==> config.mk <==
export PLATFORM = ihp-sg13g2
export DESIGN_NAME = regfile_wr_demux
export DESIGN_NICKNAME = d
export VERILOG_FILES = /design/src/rtl/regfile_wr_demux.sv
export SDC_FILE = /design/constraint.sdc
export NUM_CORES = 1
export LEC_CHECK = 0
export BUFFER_PORTS_ARGS = -buffer_cell sg13g2_buf_2
export CORE_UTILIZATION = 57
export CTS_CLUSTER_SIZE = 8
export DETAILED_ROUTE_END_ITERATION = 16
export PLACE_DENSITY = 0.81
export REMOVE_ABC_BUFFERS = 1
export SLEW_MARGIN = 20
export SYNTH_ARGS = -nofsm -noshare
export SYNTH_HDL_FRONTEND = slang
export SYNTH_SLANG_ARGS = --single-unit
==> constraint.sdc <==
create_clock -name clk -period 1.3 [get_ports clk]
set_input_delay 0.065 -clock clk [delete_from_list [all_inputs] [get_ports clk]]
set_output_delay 0.065 -clock clk [all_outputs]
set_load 0.01 [all_outputs]
==> src/rtl/regfile_wr_demux.sv <==
// regfile_wr_demux
//   Write side of the 32-entry register file. Writeback requests arrive over
//   a valid/ready handshake and are buffered in a small FIFO. Each buffered
//   request is issued as a registered one-hot write enable plus registered
//   data. Writes to the hard-wired zero register are accepted and dropped.
//
// Parameters:
//   DATA_WIDTH  width of a register value
//   DEPTH       write-buffer entries (power of two, >= 2)
//   ZERO_REG    hard-wired zero register index; writes to it never issue
//
// Ports:
//   clk       clock, all state on rising edge
//   reset     synchronous, active-high
//   in_valid  write request present
//   in_ready  buffer can accept this cycle (registered count < DEPTH)
//   in_addr   destination register
//   in_data   write value
//   rf_stall  register file cannot take a new write at the coming edge
//   we        registered one-hot write enable, at most one bit set
//   wr_data   registered write value, valid when we != 0
//   busy      buffer non-empty or we != 0
//
// Optional feature (macro REGWR_FWD_EN):
//   fwd_addr  lookup address
//   fwd_hit   a pending or currently issued write targets fwd_addr
//   fwd_data  youngest matching value (0 on miss)

module regfile_wr_demux #(
  parameter int unsigned DATA_WIDTH = 64,
  parameter int unsigned DEPTH      = 2,
  parameter int unsigned ZERO_REG   = 31
) (
  input  logic                  clk,
  input  logic                  reset,
  input  logic                  in_valid,
  output logic                  in_ready,
  input  logic [4:0]            in_addr,
  input  logic [DATA_WIDTH-1:0] in_data,
  input  logic                  rf_stall,
  output logic [31:0]           we,
  output logic [DATA_WIDTH-1:0] wr_data,
  output logic                  busy
`ifdef REGWR_FWD_EN
  ,
  input  logic [4:0]            fwd_addr,
  output logic                  fwd_hit,
  output logic [DATA_WIDTH-1:0] fwd_data
`endif
);

  localparam int unsigned PTR_W     = $clog2(DEPTH);
  localparam int unsigned CNT_W     = PTR_W + 1;
  localparam logic [4:0]  ZERO_ADDR = 5'(ZERO_REG);

  logic [CNT_W-1:0]      count_q, count_d;
  logic [PTR_W-1:0]      rd_ptr_q, rd_ptr_d;
  logic [PTR_W-1:0]      wr_ptr_q, wr_ptr_d;
  logic [31:0]           we_q, we_d;
  logic [DATA_WIDTH-1:0] wr_data_q, wr_data_d;

  logic [4:0]            addr_mem_q [DEPTH];
  logic [4:0]            addr_mem_d [DEPTH];
  logic [DATA_WIDTH-1:0] data_mem_q [DEPTH];
  logic [DATA_WIDTH-1:0] data_mem_d [DEPTH];

  logic                  fifo_nempty;
  logic                  accept;
  logic                  acc_nz;
  logic                  cand_valid;
  logic [4:0]            cand_addr;
  logic [DATA_WIDTH-1:0] cand_data;
  logic                  issue;
  logic                  push;
  logic                  pop;

  assign in_ready = (count_q < CNT_W'(DEPTH));
  assign we       = we_q;
  assign wr_data  = wr_data_q;
  assign busy     = (count_q != '0) | (we_q != '0);

  always_comb begin
    fifo_nempty = (count_q != '0);
    accept      = in_valid & in_ready;
    acc_nz      = accept & (in_addr != ZERO_ADDR);

    // FIFO head has priority; an accepted request only bypasses the buffer
    // when the buffer is empty and the register file is not stalled.
    cand_valid  = fifo_nempty | acc_nz;
    cand_addr   = fifo_nempty ? addr_mem_q[rd_ptr_q] : in_addr;
    cand_data   = fifo_nempty ? data_mem_q[rd_ptr_q] : in_data;
    issue       = ~rf_stall & cand_valid;
    pop         = issue & fifo_nempty;
    push        = acc_nz & ~(issue & ~fifo_nempty);

    we_d      = '0;
    wr_data_d = wr_data_q;
    if (issue) begin
      we_d[cand_addr] = 1'b1;
      wr_data_d       = cand_data;
    end

    count_d = count_q;
    if (push && !pop) begin
      count_d = count_q + CNT_W'(1);
    end else if (pop && !push) begin
      count_d = count_q - CNT_W'(1);
    end

    rd_ptr_d = pop  ? rd_ptr_q + PTR_W'(1) : rd_ptr_q;
    wr_ptr_d = push ? wr_ptr_q + PTR_W'(1) : wr_ptr_q;

    addr_mem_d = addr_mem_q;
    data_mem_d = data_mem_q;
    if (push) begin
      addr_mem_d[wr_ptr_q] = in_addr;
      data_mem_d[wr_ptr_q] = in_data;
    end
  end

  always_ff @(posedge clk) begin
    if (reset) begin
      count_q   <= '0;
      rd_ptr_q  <= '0;
      wr_ptr_q  <= '0;
      we_q      <= '0;
      wr_data_q <= '0;
    end else begin
      count_q   <= count_d;
      rd_ptr_q  <= rd_ptr_d;
      wr_ptr_q  <= wr_ptr_d;
      we_q      <= we_d;
      wr_data_q <= wr_data_d;
    end
  end

  // Buffer storage needs no reset: entries are only read when count says so.
  always_ff @(posedge clk) begin
    addr_mem_q <= addr_mem_d;
    data_mem_q <= data_mem_d;
  end

`ifdef REGWR_FWD_EN
  logic [PTR_W-1:0] fwd_idx;

  // Walk oldest to youngest so the last match (tail-most) wins; the write
  // currently on we/wr_data is older than anything still buffered.
  always_comb begin
    fwd_hit  = 1'b0;
    fwd_data = '0;
    fwd_idx  = '0;
    if (!reset && (fwd_addr != ZERO_ADDR)) begin
      if (we_q[fwd_addr]) begin
        fwd_hit  = 1'b1;
        fwd_data = wr_data_q;
      end
      for (int unsigned k = 0; k < DEPTH; k++) begin
        fwd_idx = rd_ptr_q + PTR_W'(k);
        if ((CNT_W'(k) < count_q) && (addr_mem_q[fwd_idx] == fwd_addr)) begin
          fwd_hit  = 1'b1;
          fwd_data = data_mem_q[fwd_idx];
        end
      end
    end
  end
`endif

endmodule

# ---- Yosys cells after proc, flatten, opt, wreduce, memory -nomap -nowiden
# Index checks and enable logic that the tools add are counted.
# W data, S select, Z words.
dict set report totals {
  word_cells 62
  regBits 238
  in_bits 73
  out_inout_bits 98
}
dict set report classes {
  n_bitwise 14
  mux 18
  n_reduce_logical 10
  eq_ne 1
  n_addsub 4
  magnitude_cmp 6
}
# op n
set op_table {}
lappend op_table {{$mux W64} 5}
lappend op_table {{$bwmux W128} 1}
lappend op_table {{$demux W64 S1} 1}
lappend op_table {{$reduce_bool A32 Y1} 1}
lappend op_table {{$mux W5} 5}
lappend op_table {{$bwmux W10} 1}
lappend op_table {{$and A1 B1 Y1} 6}
lappend op_table {{$lt A5 B6 Y1 const B} 1}
lappend op_table {{$demux W1 S5} 1}
lappend op_table {{$demux W5 S1} 1}
lappend op_table {{$ge A5 B1 Y1 const B} 1}
lappend op_table {{$ne A5 B5 Y1 const B} 1}
lappend op_table {{$ge A2 B2 Y1 const B} 2}
lappend op_table {{$logic_and A1 B1 Y1} 4}
lappend op_table {{$mux W2} 2}
lappend op_table {{$not A1 Y1} 4}
lappend op_table {{$not A1 Y2} 2}
lappend op_table {{$reduce_bool A2 Y1} 2}
lappend op_table {{$add A1 B1 Y1 const B} 2}
lappend op_table {{$add A2 B1 Y2 const B} 1}
lappend op_table {{$logic_not A1 Y1} 2}
lappend op_table {{$lt A2 B1 Y1 const B} 1}
lappend op_table {{$lt A2 B2 Y1 const B} 1}
lappend op_table {{$or A1 B1 Y1} 2}
lappend op_table {{3 further kinds} 3}

# ---- Logic depth before layout (Yosys ltp)
# Gate-level depths: netlist of run 1.
dict set report depth {
  word_depth 12
  mapped_depth 9
  ltp_nobuf 4
}

# ---- Least setup slack after synthesis of run 1
# Ideal clock, no wire load.
dict set report synth_timing {
  path_kind {reg-to-reg}
  start {reg count_q[1]}
  end {reg we_q[20], in the netlist we[20]}
  path_slack_ps 166
  path_buffers 4
  setup_ps 127
  required_time_ps 1173
  arrival_time_ps 1007
  stages_incl_launch_ff 9
  synth_period_minus_slack_ps 1134
  path_cell_list {dfrbpq_1 > buf_8 > or2_1 > buf_8 > mux2_1 > or4_1 > buf_4 > buf_8 > nor3_2}
}
dict set report synth_via {
  elab_chain_len 7
  elab_cells_between_ends 14
  cone_classes {order compare (3); mux (3); bitwise (5); reduce/logical (3)}
}
# element line_no
set synth_lines {}
lappend synth_lines {{start, declared} 56} ;# logic [CNT_W-1:0] count_q, count_d;
lappend synth_lines {{start signal, assigned} 129} ;# count_q <= count_d;
lappend synth_lines {{branches (longest 7 deep; another with $lt A5 B6 Y1)} -}
lappend synth_lines {{end signal, assigned} 132} ;# we_q <= we_d;
lappend synth_lines {{end, declared} 59} ;# logic [31:0] we_q, we_d;
# Parallel ways; which one is timed is not known.
# A chain may end at the register's enable or synchronous reset.

# ---- Final worst setup path of run 1
dict set report layout_timing {
  start {reg count_q[0]}
  end {reg data_mem_q[108] (netlist name)}
}
dict set report layout_via {
  elab_chain_len 8
  elab_cells_between_ends 10
  cone_classes {order compare (1); bitwise (8); reduce/logical (1)}
}
# element line_no
set layout_lines {}
lappend layout_lines {{$lt A2 B2 Y1} 77} ;# assign in_ready = (count_q < CNT_W'(DEPTH));
lappend layout_lines {{$and A1 B1 Y1} 84} ;# accept = in_valid & in_ready;
lappend layout_lines {{$and A1 B1 Y1} 85} ;# acc_nz = accept & (in_addr != ZERO_ADDR);
lappend layout_lines {{$or A1 B1 Y1} 89} ;# cand_valid = fifo_nempty | acc_nz;
lappend layout_lines {{$and A1 B1 Y1} 92} ;# issue = ~rf_stall & cand_valid;
lappend layout_lines {{$and A1 B1 Y1} 94} ;# push = acc_nz & ~(issue & ~fifo_nempty);
lappend layout_lines {{$not A1 Y1} 94}
lappend layout_lines {{$and A1 B1 Y1 (*)} 94}
lappend layout_lines {{end signal, assigned} 140} ;# data_mem_q <= data_mem_d;
lappend layout_lines {{end, declared} 64} ;# logic [DATA_WIDTH-1:0] data_mem_q [DEPTH];
# Every way passes the cells marked *; elsewhere a longest branch is shown, timed or not.

==> results.ini, run 1 <==
[status]
status = finished clean

[placed_design]
port-buffer-count = 170
postPlaceCellArea_um2 = 23790
dp_hpwl_mm = 29.76
gp_congestion = 0.5325

[clocking]
cts-root-buf = buf_8
path_clk_slew_ns = 0.03
insertion_delay_ns = 0.29
cts_inserted_buffers = 39
cts.sinks = 238
cts_tree = done
cts_max_level = 3
cts_buffer_depth = 3

[global_routing]
track_usage = 0.1041
grt_max_degree = 9
overflow = 0
grtUsagemetal3 = 0.1637
grt_pass1_vias = 8866
grt_pass1_wl_mm = 62.63
grt_use_metal2 = 0.2601
top_usage_layer = Metal2
grtUsagemetal4 = 0.003382
antenna_found_initial = 0

[setup_path]
crit_top_cell = buf_2
r2r-end = data_mem_q[108]
critPathMaxFanout = 8
timing.critical_path.from = count_q[0]
r2r_slack_ns = 0.06
cp.arrival_ns = 1.41
critPathRequiredTime_ns = 1.47
cp_slowest_cell = mux2_1
crit_type = flip-flop to flip-flop
end_kind = flip-flop
max_stage_delay_ns = 0.20
start_kind = flip-flop
r2r_cells = 6
crit_chain = buf_2 -> o21ai_1 -> or3_1 -> buf_8 -> buf_2 -> mux2_1
rr_startpoint = count_q[0]

[power_and_ir_drop]
swShare = 0.1720
totalPowerFinal_mw = 20.91
p_leak_nw = 741.5
net-switching-power_mw = 3.596
combinationalPowerShare = 0.122
seq_power_share = 0.582
vdd_drop_max_uv = 11700
p_int_mw = 17.31
p_per_area_nw_per_um2 = 777.3
pwr-share-clk = 0.296

[sta]
timing.fmax_mhz = 805.8
drv_slew = 0
hold_viol = 0
worst_pin_slew_ns = 0.2504
period_share = 0.9547
fanout_violations = 0
maxSlewHeadroom = 0.9001
rsz0062_at_grt = yes
fin_crit_ns = 1.241
finClkSkew_ns = 0.009430
setup_viol = 0

[layout]
design_area_um2 = 26900
area_growth_pct = 31.26
drive_gt1_frac = 0.2127
n_antenna_cell = 0
layout.nets = 1534
post-route-util = 0.7679

[route]
drc_errors = 0
dr.first_iter.drc_count = 407
totalWireLength_mm = 40.51
postRouteAntennaNets = 0
drt_pass1_iterations = 4
post_drt_wl_per_cell_um = 27.71
vias = 8257
viasPerCell = 5.648

[synthesis]
synthCells = 881
synth_top_cells_by_area = dfrbpq_1, mux2_1, o21ai_1
synthFlopType = dfrbpq_1
synth-seq-cells = 238
ys_seq_area_frac = 0.5690
yosysMostFrequentCell = mux2_1
synth.top_cells.by_count = mux2_1, dfrbpq_1, o21ai_1
yosys.area.top_type = dfrbpq_1
avgSynthCellArea_um2 = 23.26
synth_area_um2 = 20490
synth.top_cell.area_share = 0.5690
ys_warn_count = 1
ys_types = 29

[die]
die_y_um = 224.6
fp.dieArea_um2 = 50450
start_util = 0.5850
die_width_um = 224.6
coreArea_um2 = 35030
row_count = 49
io_pins = 171
taps = 0

[run]
cap_viol_max_count = 0

[worst_hold_path]
hold_depth = 2
hp-start = in_addr[1]
holdPathEnd = addr_mem_q[1]
min_path_type = primary input to flip-flop

worst max path at each step:
stage,slack (ns),cells past startpoint,to
after global routing,-0.01,8,we[13]
after detailed placement,-0.03,7,wr_data[61]
after global placement,-0.0004,8,wr_data[1]
after floorplan,-1.94,4,we[4]
final,0.06,6,data_mem_q[108]
after CTS,0.0002,7,wr_data[59]
metrics by stage:
| stage | instances | hold slack (ns) | setup WS, ns | TNS (ns) |
|---|---|---|---|---|
| 2_1_floorplan | 1036 | 0.1177 | -1.943 | -222.57 |
| 3_3_place_gp | 1336 | 0.2733 | -0.0003804 | -0.0006047 |
| 3_5_place_dp | 1336 | 0.2750 | -0.02809 | -0.2003 |
| 4_1_cts | 1448 | 0.0005081 | 0.0002121 | 0 |
| 5_1_grt | 1462 | 0.0007876 | -0.01095 | -0.03119 |
| 6_report | 1462 | 0.02786 | 0.05894 | 0 |
kinds of logic after synthesis:
family	after synthesis	synth area share
buffers and inverters	86	0.05658
muxes	274	0.2426
DFF	238	0.5690
xor gates and xnor gates	2	0.001417
AOI/OAI and AO/OA	142	0.06313
and+or+nand+nor	138	0.06694
other	1	0.0003542
power by group through the flow:
| stage | clock [mW] | sequential, mW | combinational [mW] |
|---|---|---|---|
| CTS | 6.23 | 12.2 | 2.46 |
| detailed placement | 0 | 12.2 | 2.30 |
| floorplan | 0 | 12.1 | 1.73 |
| finish | 6.19 | 12.2 | 2.54 |
| global placement | 0 | 12.2 | 2.23 |
| global route | 6.50 | 12.3 | 2.76 |
flip-flops by register name (all words and copies together) (netlist names):
name,count
rd_ptr_q,1
data_mem_q,128
wr_data,64
count_q,2
wr_ptr_q,1
addr_mem_q,10
we,32
cells in the final DEF (no fill, tap or decap), types with 8 or more instances in the layout:
cell type | synthesis | final
mux2_1 | 274 | 274
tiehi | 1 | 238
dfrbpq_1 | 238 | 235
buf_2 | 31 | 218
o21ai_1 | 73 | 73
buf_1 | 15 | 72
dlygate4sd3_1 | 0 | 71
a21oi_1 | 67 | 66
nand3_1 | 65 | 65
buf_16 | 2 | 32
buf_8 | 18 | 19
nor3_1 | 19 | 18
buf_4 | 16 | 13
nor3_2 | 7 | 8
area by class of cell:
cell class	count	area, um2
Tie cell	238	1727
Clock inverter	1	7.258
Clock buffer	41	1664
Sequential cell	238	11660
Fill cell	1333	8130
Inverter	4	21.77
Multi-Input combinational cell	556	7729
Timing Repair Buffer	384	4084
metal layers:
| metal | up-vias | routed length [um] |
|---|---|---|
| Metal1 | 4310 | - |
| Metal2 | 3781 | 21890 |
| Metal3 | 163 | 17470 |
| Metal4 | 3 | 1142 |
| Metal5 | - | 12 |
critical path, delay by kind of cell (launching register included):
| kind | cells | cell delay (ns) |
|---|---|---|
| buffers and inverters | 3 | 0.38 |
| DFF | 1 | 0.17 |
| AOI/OAI and AO/OA | 1 | 0.18 |
| and+or+nand+nor | 1 | 0.18 |
| muxes | 1 | 0.20 |
what timing repair did:
action / CTS / global route
hold buffers: 69 / 2
hold endpoints to repair: 132 / 3
resized for setup: 5 / 36
pin swaps: 0 / 13
endpoints found under the setup margin: 25 / 165
setup buffers: 1 / 12
No activity file was read; power rests on OpenSTA's default activity.
==> run 2: changes to the inputs <==
--- a/config.mk
+++ b/config.mk
@@ -9,7 +9,7 @@
 export CORE_UTILIZATION = 57
 export CTS_CLUSTER_SIZE = 8
 export DETAILED_ROUTE_END_ITERATION = 16
-export PLACE_DENSITY = 0.81
+export PLACE_DENSITY = 0.82
 export REMOVE_ABC_BUFFERS = 1
 export SLEW_MARGIN = 20
 export SYNTH_ARGS = -nofsm -noshare
==> results.ini, run 2 (synthesis gave the netlist of run 1 again) <==
[sta]
maxSlewHeadroom = 0.8808
fin_crit_ns = 1.238
fanout_violations = 0
drv_slew = 0
rsz0062_at_grt = yes
timing.fmax_mhz = 807.8
hold_viol = 0
setup_viol = 0
finalSetupTns_ns = 0
worst_pin_slew_ns = 0.2990
period_share = 0.9522
finClkSkew_ns = 0.007233

[status]
status = finished clean

[power_and_ir_drop]
p_leak_nw = 729.0
vdd_drop_max_uv = 11420
p_per_area_nw_per_um2 = 771.2
totalPowerFinal_mw = 20.88

[die]
die_y_um = 224.6
fp.dieArea_um2 = 50450
start_util = 0.5850
taps = 0
die_width_um = 224.6
row_count = 49
coreArea_um2 = 35030
io_pins = 171

[route]
drc_errors = 0
postRouteAntennaNets = 0
post_drt_wl_per_cell_um = 27.15
viasPerCell = 5.521
totalWireLength_mm = 39.83
dr.first_iter.drc_count = 386
vias = 8099
drt_pass1_iterations = 4

[layout]
top_register = data_mem_q
final_common_cell = mux2_1
n_antenna_cell = 0
layout.nets = 1539
area_growth_pct = 32.10
largest_reg_flops = 128
nFillCells = 1332
drive_gt1_frac = 0.2175
layout_common_cells = mux2_1, tiehi, dfrbpq_1

[global_routing]
grt_pass1_wl_mm = 61.19
grt_max_degree = 9
antenna_found_initial = 0
overflow = 0
track_usage = 0.1024
grt_pass1_vias = 8816

[run]
cap_viol_max_count = 0

[setup_path]
cp.arrival_ns = 1.40
critPathRequiredTime_ns = 1.46
end_kind = flip-flop
start_kind = flip-flop
critPathMaxFanout = 7
crit_type = flip-flop to flip-flop

[clocking]
cts_buffer_depth = 3
cts.sinks = 238
path_clk_slew_ns = 0.02
cts_tree = done
cts_max_level = 3
insertion_delay_ns = 0.29
cts_inserted_buffers = 39
cts-root-buf = buf_8

[placed_design]
port-buffer-count = 170
gp_congestion = 0.5423
dp_hpwl_mm = 29.38

[worst_hold_path]
min_path_type = primary input to flip-flop

==> run 2: critical path: stages (launching register included) <==
cell and delay (ns):
dfrbpq_1 0.19, buf_2 0.13, mux2_1 0.18, o21ai_1 0.26
nand4_1 0.19, buf_2 0.13, nor2_2 0.05
==> run 2: final cells by class <==
type / count / area, um2 / area share
clock buffer: 41 / 1664 / 0.06147
clock inverter: 1 / 7.258 / 0.0002681
inverter: 4 / 23.59 / 0.0008714
multi-input combinational: 556 / 7733 / 0.2857
sequential: 238 / 11660 / 0.4308
tie: 238 / 1727 / 0.06381
timing repair buffer: 389 / 4253 / 0.1571
==> run 2: worst paths after layout <==
path	startpoint	end	slack [ns]	cells after the start
worst max-delay path	rd_ptr_q	we[1]	0.06	6
worst min-delay path	rf_stall	rd_ptr_q	0.09	4
worst max register to register	rd_ptr_q	we[1]	0.06	6
worst min register to register	wr_data[50]	wr_data[50]	0.31	2
==> run 2: where the power goes <==
part           switching (mW)  internal (mW)
sequential              0.470           11.7
combinational           0.986           1.55
clock                    2.09           4.08
total                    3.55           17.3
==> run 2: per-layer routing <==
metal | GRT usage | vias up | wire, um
Metal5 | 0 | - | 0
Metal4 | 0.001735 | 0 | 748
Metal3 | 0.1569 | 139 | 16610
Metal2 | 0.2627 | 3656 | 22470
Metal1 | - | 4304 | -
==> run 2: what timing repair did <==
action                     CTS  global route
hold endpoints to repair   138             2
pin swaps                    1            17
setup buffers                2             9
gates resized for setup      6            41
hold buffers                69             1
setup endpoints to repair   39           196
==> run 2: metrics by stage <==
stage / hold slack [ns] / util / cells / instance area, um2 / setup slack, ns
finish: 0.08808 / 0.7728 / 1467 / 27070 / 0.06212
global route: 0.08021 / 0.7728 / 1467 / 27070 / -0.03005
CTS: 0.009992 / 0.7653 / 1457 / 26810 / 0.002353
detailed placement: 0.2759 / 0.6842 / 1344 / 23970 / -0.04974
global placement: 0.2736 / 0.6840 / 1343 / 23960 / -0.0008893
floorplan: 0.1177 / - / 1036 / 21070 / -1.943
==> run 3: changes to the inputs <==
--- a/config.mk
+++ b/config.mk
@@ -6,12 +6,13 @@
 export NUM_CORES = 1
 export LEC_CHECK = 0
 export BUFFER_PORTS_ARGS = -buffer_cell sg13g2_buf_2
-export CORE_UTILIZATION = 57
+export CORE_UTILIZATION = 60
 export CTS_CLUSTER_SIZE = 8
 export DETAILED_ROUTE_END_ITERATION = 16
-export PLACE_DENSITY = 0.82
+export PLACE_DENSITY = 0.86
 export REMOVE_ABC_BUFFERS = 1
 export SLEW_MARGIN = 20
 export SYNTH_ARGS = -nofsm -noshare
 export SYNTH_HDL_FRONTEND = slang
 export SYNTH_SLANG_ARGS = --single-unit
+export TNS_END_PERCENT = 30
==> constraint.sdc (replaced) <==
create_clock -name clk -period 1.55 [get_ports clk]
set_input_delay 0.0775 -clock clk [delete_from_list [all_inputs] [get_ports clk]]
set_output_delay 0.0775 -clock clk [all_outputs]
set_load 0.01 [all_outputs]
==> results.ini, run 3 (synthesis gave the netlist of run 1 again) <==
[status]
status = finished clean

[sta]
timing.fmax_mhz = 665.9
hold_viol = 0
fin_crit_ns = 1.502
hold_slack_ns = 0.02578
setup_viol = 0
finClkSkew_ns = 0.006181
fanout_violations = 0
worst_pin_slew_ns = 0.2953
period_share = 0.9689
maxSlewHeadroom = 0.8822
rsz0062_at_grt = no
drv_slew = 0
finalSetupTns_ns = 0
layout_setup_ws_ns = 0.04818

[placed_design]
gp_congestion = 0.5379
postPlaceCellArea_um2 = 23650
dp_hpwl_mm = 29.57
dp_slack_ns = 0.1028
port-buffer-count = 170
placed_cells = 1326

[route]
totalWireLength_mm = 41.18
drc_errors = 0
postRouteAntennaNets = 0
drt_pass1_iterations = 4
wl_metal4_mm = 1.553
post_drt_wl_per_cell_um = 28.78
viasPerCell = 5.803
metal3_length_mm = 16.95
vias = 8304
dr.first_iter.drc_count = 443
wl_metal2_mm = 22.68
maxUsedRoutingLayer = Metal4

[worst_hold_path]
min_path_type = primary input to flip-flop
hold_depth = 2

[setup_path]
start_kind = primary input
critPathRequiredTime_ns = 1.71
path_buf_inv = 4
crit_type = primary input to flip-flop
r2r_cells = 4
crit_top_cell = buf_2
worst_path_dominant_cell_family = buffers and inverters
max_stage_delay_ns = 0.37
crit_chain = dlygate4sd3_1 -> buf_2 -> nand3_1 -> o21ai_1 -> or3_2 -> buf_2 -> buf_1 -> mux2_1
end_kind = flip-flop
worstSetupPathDepth = 8
cp_slowest_cell = dlygate4sd3_1
critPathMaxFanout = 7
cp.arrival_ns = 1.67

[power_and_ir_drop]
totalPowerFinal_mw = 17.46
p_leak_nw = 661.3
vdd_drop_max_uv = 6296
p_per_area_nw_per_um2 = 662.6

[layout]
drive_gt1_frac = 0.1901
layout_common_cells = mux2_1, dfrbpq_1, tiehi
nFillCells = 1244
largest_reg_flops = 128
fin_cells = 1431
top_register = data_mem_q
area_growth_pct = 28.61
seqCellArea_um2 = 11660
multi_input_area_um2 = 7668
design_area_um2 = 26350
layout.nets = 1503
post-route-util = 0.7880
final_common_cell = mux2_1
n_antenna_cell = 0

[global_routing]
antenna_found_initial = 0
track_usage = 0.1116
overflow = 0
grt_pass1_wl_mm = 63.06
grt_pass1_vias = 8805
grt_max_degree = 9

[die]
die_y_um = 219.8
taps = 0
row_count = 48
fp.dieArea_um2 = 48310
io_pins = 171
die_width_um = 219.8
coreArea_um2 = 33440
start_util = 0.6127

[run]
cap_viol_max_count = 0

[clocking]
cts_tree = done
path_clk_slew_ns = 0.02
cts_max_level = 3
cts_buffer_depth = 3
cts-root-buf = buf_8
post-cts-setup-buffer-count = 0
cts.sinks = 238
cts_inserted_buffers = 39
insertion_delay_ns = 0.29

## run 3: changes by cell type in the layout (fill, tap and decap cells not counted), sizes merged
cell / delta
dlygate4sd3: -7
buf: -29
## run 3: area by class of cell
class                      count  share of cell area
clock buffer                  41             0.06313
clock inverter                 1           0.0002754
inverter                       4           0.0008262
multi-input combinational    556              0.2909
sequential                   238              0.4424
tie                          238             0.06554
timing repair buffer         353              0.1369
## run 3: worst reg2reg max path: cells and delay by family, from the launching register on
kind | cells | stage delay [ns]
AND/OR/NAND/NOR | 2 | 0.53
flip-flops | 1 | 0.31
AO/OA/AOI/OAI | 1 | 0.26
multiplexers | 1 | 0.23
## run 3: per-layer routing
layer   track usage  vias up
Metal4     0.003188        0
Metal2       0.2901     3815
Metal1            -     4241
Metal5            0        -
Metal3       0.1666      248
## run 3: path summary, 6_finish.rpt
kind / start / to / slack [ns]
worst max-delay path: in_addr[3] / data_mem_q[3] / 0.05
worst min register to register: wr_data[23] / wr_data[23] / 0.31
worst max register to register: rd_ptr_q / we[19] / 0.08
worst min-delay path: in_data[11] / data_mem_q[75] / 0.03
## run 3: repair_timing
item,in CTS,in global routing
hold buffers,60,3
gates resized for setup,0,4
endpoints found under the hold margin,108,4
setup endpoints to repair,0,21
## run 3: where the power goes
group	switching, mW	internal (mW)
Sequential	0.413	9.81
Combinational	0.837	1.23
Clock	1.75	3.42
